===== config.mk =====
export PLATFORM = ihp-sg13g2
export DESIGN_NAME = apb_arbiter_2to1
export DESIGN_NICKNAME = d
export VERILOG_FILES = /design/src/rtl/apb_arbiter_2to1.sv
export SDC_FILE = /design/constraint.sdc
export NUM_CORES = 1
export LEC_CHECK = 0
export ABC_AREA = 1
export CAP_MARGIN = 20
export CORE_MARGIN = 17
export CORE_UTILIZATION = 45
export DETAILED_ROUTE_END_ITERATION = 10
export DONT_BUFFER_PORTS = 1
export GPL_TIMING_DRIVEN = 0
export PLACE_DENSITY = 0.63
export SYNTH_ARGS = -nofsm -noshare
export SYNTH_HDL_FRONTEND = slang
export SYNTH_SLANG_ARGS = --single-unit

===== constraint.sdc =====
create_clock -name clk -period 0.8 [get_ports clk]
set_input_delay 0.04 -clock clk [delete_from_list [all_inputs] [get_ports clk]]
set_output_delay 0.04 -clock clk [all_outputs]
set_load 0.01 [all_outputs]

===== src/rtl/apb_arbiter_2to1.sv =====
// Round-robin 2:1 APB arbiter: two requester ports share one completer-facing port, one transfer in flight.
// Optional macro APB_PSLVERR_EN routes completer PSLVERR back to the granted requester.

module apb_arbiter_2to1 #(
  parameter int unsigned G_REGWIDTH   = 32,
  parameter int unsigned G_ADDR_WIDTH = 32
) (
  input  logic                      clk,
  input  logic                      rst,
  input  logic                      s0_apb_psel,
  input  logic                      s0_apb_penable,
  input  logic                      s0_apb_pwrite,
  input  logic [2:0]                s0_apb_pprot,
  input  logic [G_ADDR_WIDTH-1:0]   s0_apb_paddr,
  input  logic [G_REGWIDTH-1:0]     s0_apb_pwdata,
  input  logic [G_REGWIDTH/8-1:0]   s0_apb_pstrb,
  output logic                      s0_apb_pready,
  output logic [G_REGWIDTH-1:0]     s0_apb_prdata,
  input  logic                      s1_apb_psel,
  input  logic                      s1_apb_penable,
  input  logic                      s1_apb_pwrite,
  input  logic [2:0]                s1_apb_pprot,
  input  logic [G_ADDR_WIDTH-1:0]   s1_apb_paddr,
  input  logic [G_REGWIDTH-1:0]     s1_apb_pwdata,
  input  logic [G_REGWIDTH/8-1:0]   s1_apb_pstrb,
  output logic                      s1_apb_pready,
  output logic [G_REGWIDTH-1:0]     s1_apb_prdata,
`ifdef APB_PSLVERR_EN
  input  logic                      m_apb_pslverr,
  output logic                      s0_apb_pslverr,
  output logic                      s1_apb_pslverr,
`endif
  output logic                      m_apb_psel,
  output logic                      m_apb_penable,
  output logic                      m_apb_pwrite,
  output logic [2:0]                m_apb_pprot,
  output logic [G_ADDR_WIDTH-1:0]   m_apb_paddr,
  output logic [G_REGWIDTH-1:0]     m_apb_pwdata,
  output logic [G_REGWIDTH/8-1:0]   m_apb_pstrb,
  input  logic                      m_apb_pready,
  input  logic [G_REGWIDTH-1:0]     m_apb_prdata,
  output logic                      arb_grant,
  output logic                      arb_busy
);

  typedef enum logic [1:0] {
    ST_IDLE   = 2'd0,
    ST_SETUP  = 2'd1,
    ST_ACCESS = 2'd2
  } state_e;

  state_e r_state;
  state_e w_next_state;
  logic   r_grant;
  logic   r_last_grant;
  logic   w_any_req;
  logic   w_pick;
  logic   w_done;
  logic   w_unused_penable;

  // PENABLE from requesters is protocol framing only; arbitration keys off PSEL.
  assign w_unused_penable = s0_apb_penable | s1_apb_penable;

  assign w_any_req = s0_apb_psel | s1_apb_psel;
  assign w_pick    = (s0_apb_psel && s1_apb_psel) ? ~r_last_grant : s1_apb_psel;
  assign w_done    = (r_state == ST_ACCESS) && m_apb_pready;

  always_ff @(posedge clk) begin
    if (rst) begin
      r_state <= ST_IDLE;
    end else begin
      r_state <= w_next_state;
    end
  end

  // last_grant resets to 1 so requester 0 wins the first tie.
  always_ff @(posedge clk) begin
    if (rst) begin
      r_grant      <= 1'b0;
      r_last_grant <= 1'b1;
    end else begin
      if ((r_state == ST_IDLE) && w_any_req) begin
        r_grant <= w_pick;
      end
      if (w_done) begin
        r_last_grant <= r_grant;
      end
    end
  end

  always_comb begin
    w_next_state = r_state;
    case (r_state)
      ST_IDLE:   if (w_any_req) w_next_state = ST_SETUP;
      ST_SETUP:  w_next_state = ST_ACCESS;
      ST_ACCESS: if (m_apb_pready) w_next_state = ST_IDLE;
      default:   w_next_state = ST_IDLE;
    endcase
  end

  always_comb begin
    m_apb_psel     = 1'b0;
    m_apb_penable  = 1'b0;
    m_apb_pwrite   = 1'b0;
    m_apb_pprot    = 3'd0;
    m_apb_paddr    = '0;
    m_apb_pwdata   = '0;
    m_apb_pstrb    = '0;
    s0_apb_pready  = 1'b0;
    s0_apb_prdata  = '0;
    s1_apb_pready  = 1'b0;
    s1_apb_prdata  = '0;
`ifdef APB_PSLVERR_EN
    s0_apb_pslverr = 1'b0;
    s1_apb_pslverr = 1'b0;
`endif
    arb_grant      = r_grant;
    arb_busy       = (r_state != ST_IDLE);
    if (r_state != ST_IDLE) begin
      m_apb_psel   = 1'b1;
      m_apb_pwrite = r_grant ? s1_apb_pwrite : s0_apb_pwrite;
      m_apb_pprot  = r_grant ? s1_apb_pprot  : s0_apb_pprot;
      m_apb_paddr  = r_grant ? s1_apb_paddr  : s0_apb_paddr;
      m_apb_pwdata = r_grant ? s1_apb_pwdata : s0_apb_pwdata;
      m_apb_pstrb  = r_grant ? s1_apb_pstrb  : s0_apb_pstrb;
    end
    if (r_state == ST_ACCESS) begin
      m_apb_penable = 1'b1;
    end
    // Completion is steered to the granted requester only.
    if (w_done) begin
      if (r_grant) begin
        s1_apb_pready  = 1'b1;
        s1_apb_prdata  = m_apb_prdata;
`ifdef APB_PSLVERR_EN
        s1_apb_pslverr = m_apb_pslverr;
`endif
      end else begin
        s0_apb_pready  = 1'b1;
        s0_apb_prdata  = m_apb_prdata;
`ifdef APB_PSLVERR_EN
        s0_apb_pslverr = m_apb_pslverr;
`endif
      end
    end
  end

endmodule


; Word level (Yosys, flattened, before mapping)
; Cells that the tools add are included.
[word_totals]
register_bits = 4
out_inout_bits = 142
elab_cells = 39
[op_classes]
n_eq_ne = 4
mux = 24
bitwise_logic = 2
n_reduce_logical = 6
[op_table]
columns = cell, n
row1 = $mux 32, 8
row2 = $mux 1, 9
row3 = $mux 4, 2
row4 = $mux 3, 2
row5 = $pmux 2 s3, 1
row6 = $mux 2, 2
row7 = $ne 2x2->1 const B, 2
row8 = $logic_and 1x1->1, 3
row9 = $eq 2x1->1 const B, 1
row10 = $eq 2x2->1 const B, 1
row11 = $logic_not 2->1, 1
row12 = $reduce_and 2->1, 1
row13 = $reduce_bool 2->1, 1
row14 = $not 1->1, 1
row15 = $or 1x1->1, 1

; Longest topological paths before layout
[depth]
depth_word = 3
ltp_mapped = 6
mapped_depth_nobuf = 5

; Worst setup path after synthesis
; No wires, ideal clock.
[synth_timing]
path_kind = reg2reg
startpoint = register, netlist name arb_grant
endpoint = register r_grant, in the netlist arb_grant
arrival_ps = 608
required_ps = 677
path_slack_ps = 69
path_stages_with_launch = 5
path_buffers = 2
cell_sequence = dfrbpq_1 buf_8 buf_1 nand2_1 a21oi_1
[synth_rtl]
columns = item, line_no
row1 = "end signal, assigned", 83  ; r_grant <= w_pick;
row2 = "end, declared", 54  ; logic r_grant;

; Final worst setup path
[layout_timing]
startpoint = register r_state[1]
endpoint = output port m_apb_pwdata[21]
[layout_between]
elab_chain_cells = 2
[layout_lines]
columns = item, line_no
row1 = "start, declared", 52  ; state_e r_state;
row2 = "start signal, assigned", 72  ; r_state <= w_next_state;
row3 = $reduce_bool 2->1, 119  ; if (r_state != ST_IDLE) begin
row4 = $mux 32, 119
row5 = "end, declared", 38  ; output logic [G_REGWIDTH-1:0] m_apb_pwdata,
; No other way between the ends.

==> impl_metrics.tcl <==
set metrics [dict create \
    outcome "finished, violations left" \
    violations "setup timing" \
    grt_pass1_wl_mm 22.8 \
    gp_congestion 0.627 \
    crit_required_ps 760 \
    dieArea_um2 14400 \
    slew-limit-headroom_pct 92.5 \
    power_density_nw_per_um2 425 \
    nets 622 \
    die_x_um 120 \
    cts_made_buffers 3 \
    wl_metal2_mm 9.25 \
    synth_area_um2 3310 \
    area_growth_pct 86.1 \
    seq_power_share_pct 11.5 \
    period_share_pct 142 \
    timing.fmax_mhz 881 \
    rsz0062_at_grt "yes" \
    htreeDepth 1 \
    grt_pass1_vias 2658 \
    synth_area_leaders "a21oi_1, o21ai_1, inv_1" \
    cp_cell_sequence "buf_4, buf_8, nor2_2, inv_2, buf_8, buf_16, buf_16, buf_16, o21ai_1, a21oi_2" \
    rows 22 \
    drt-total-wl_mm 18.0 \
    intPower_mw 1.55 \
    n_antenna_cell 0 \
    insertion_delay_ps 160 \
    detail-route-antenna-nets 0 \
    switchingPower_mw 1.07 \
    crit_family "buffers and inverters" \
    final_core_util_pct 86.8 \
    crit_type "flop to primary output" \
    power.total_mw 2.62 \
    critPathMaxStageDelay_ps 180 \
    root_buffer "buf_4" \
    stdcell_count 437 \
    final.setup.worst_slack_ps -335 \
    die_h_um 120 \
    end_kind "primary output" \
    crit_buf_inv 7 \
    hp-class "input port to flop" \
    synth_top_area_share_pct 20.0 \
    drive_above_1_share_pct 52.6 \
    grt_overflow_total 0 \
    yosysTopAreaCell "a21oi_1" \
    crit_path_frequent_cell "buf_16" \
    drcViolationCount 0 \
    ioPinCount 325 \
    setup_violations 142 \
    crit_slowest_cell "dfrbpq_2" \
    place_inst 406 \
    clock-sinks 4 \
    p_comb_share_pct 81.1 \
    cp_max_fo 8 \
    drv_fanout 0 \
    leakagePower_nw 157 \
    via_per_inst 6.73 \
    p_clk_share_pct 7.5 \
    antenna_found_initial 0 \
    peakVddDrop_mv 2.92 \
    io_buffers 0 \
    grt_max_degree 9 \
    start_util_pct 46.6 \
    drt_iter0_markers 394 \
    dpl.hpwl_mm 12.4 \
    swShare_pct 40.9 \
    tightest_slew_ps 188 \
    worstSetupStartpointType "flop" \
    grt_use_total_pct 14.6 \
    wl_metal3_mm 7.36 \
    ys_types 15 \
    yosysWarnings 1 \
    seq_area_frac_synth_pct 5.91 \
    clk_path_buf_depth 2 \
    postSynthAreaPerCell_um2 8.88 \
    num_vias 2940 \
    routed-wl-metal4_mm 1.42 \
    core-area_um2 7110 \
    hold_viol_final 0 \
    slew_violations 0 \
    clkTransAtPathRegs_ps 30 \
    skew_ps 0.795 \
    routedWlPerCell_um 41.3 \
    tap_cells 0 \
    cts_tree "done" \
    cap_violations 0 \
    drtPass1Iterations 5 \
    arrival_ps 1090 \
    ys_seq_elements 4 \
    syn_inst 373 \
    layout_min_cycle_time_ps 1130 \
]
## registers in the layout (all words and copies together), names as in the netlist
signal	cells
r_state	2
arb_grant	1
r_last_grant	1
## layout by cell type, fill, tap and decap left out, types with 2 or more instances in the layout
| cell | n |
|---|---|
| nand2_1 | 4 |
| buf_1 | 10 |
| nand2_2 | 2 |
| inv_2 | 2 |
| dfrbpq_2 | 3 |
| nand3_1 | 4 |
| buf_4 | 8 |
| inv_1 | 108 |
| buf_2 | 7 |
| o21ai_1 | 73 |
| nor2_2 | 65 |
| buf_16 | 41 |
| tiehi | 4 |
| a21oi_2 | 73 |
| buf_8 | 27 |
## synthesized netlist by cell type
library cell / n
nand2_1: 6
dfrbpq_1: 4
buf_8: 14
buf_1: 15
nor2_1: 37
a21oi_1: 73
buf_2: 1
nor2b_2: 1
inv_1: 111
buf_4: 3
nor2_2: 29
and3_1: 1
tiehi: 1
nand3_1: 4
o21ai_1: 73
## area by class of cell
cell class	instances	area [µm²]
repair buffers	61	1840
plain buffers	30	885
flip-flops and latches	4	201
fillers	242	940
inverters	111	621
tie cells	4	29.0
clock buffers	3	43.5
multi-input cells	224	2550
## worst paths after layout
path | start | endpoint | slack (ps) | cells past startpoint
worst min register to register | r_last_grant | r_last_grant | 330 | 2
worst max-delay path | r_state[1] | m_apb_pwdata[21] | -330 | 10
worst min-delay path | rst | r_last_grant | 10 | 2
worst max register to register | r_state[1] | r_last_grant | -110 | 5
## worst register-to-register path, stage by stage, from the launching register on
cell and delay [ps]:
dfrbpq_2 180, nor2b_2 170, nand3_1 150, buf_8 130, buf_2 110, nand3_1 50
## layer usage
metal	up-vias	global-route usage [%]	part of all wire, %
Metal5	-	0	0.11
Metal4	4	0	7.9
Metal3	234	21.1	41
Metal2	1432	39.5	51
Metal1	1270	-	-
## power by group through the flow
stage | Sequential, mW | Combinational, mW | Clock [mW]
2_1_floorplan | 0.296 | 0.749 | 0
3_3_place_gp | 0.299 | 0.924 | 0
3_5_place_dp | 0.300 | 0.992 | 0
4_1_cts | 0.300 | 1.80 | 0.203
5_1_grt | 0.302 | 2.22 | 0.213
6_report | 0.300 | 2.12 | 0.196
## timing repair
action	in CTS	in global routing
gates resized for setup	274	35
setup endpoints to repair	141	142
setup buffers	19	14
hold endpoints to repair	2	0
pin swaps	50	21
hold buffers	1	0
## cell families after synthesis
kind of cell / share of synthesized area [%]
compound gates: 40.0
buf+inv: 33.1
flops: 5.91
other cells: 0.219
simple gates: 20.8
## stage by stage
step,setup WS [ps],hold WS (ps),TNS [ps],area [µm²]
after global placement,-140,98.9,-7180,3330
after CTS,-272,14.5,-29010,5780
after floorplan,69.0,92.7,0,3330
after detailed placement,-572,99.1,-42030,3550
after global routing,-403,17.3,-43500,6170
final,-335,14.4,-33450,6170
(Power assumes the default switching activity.)
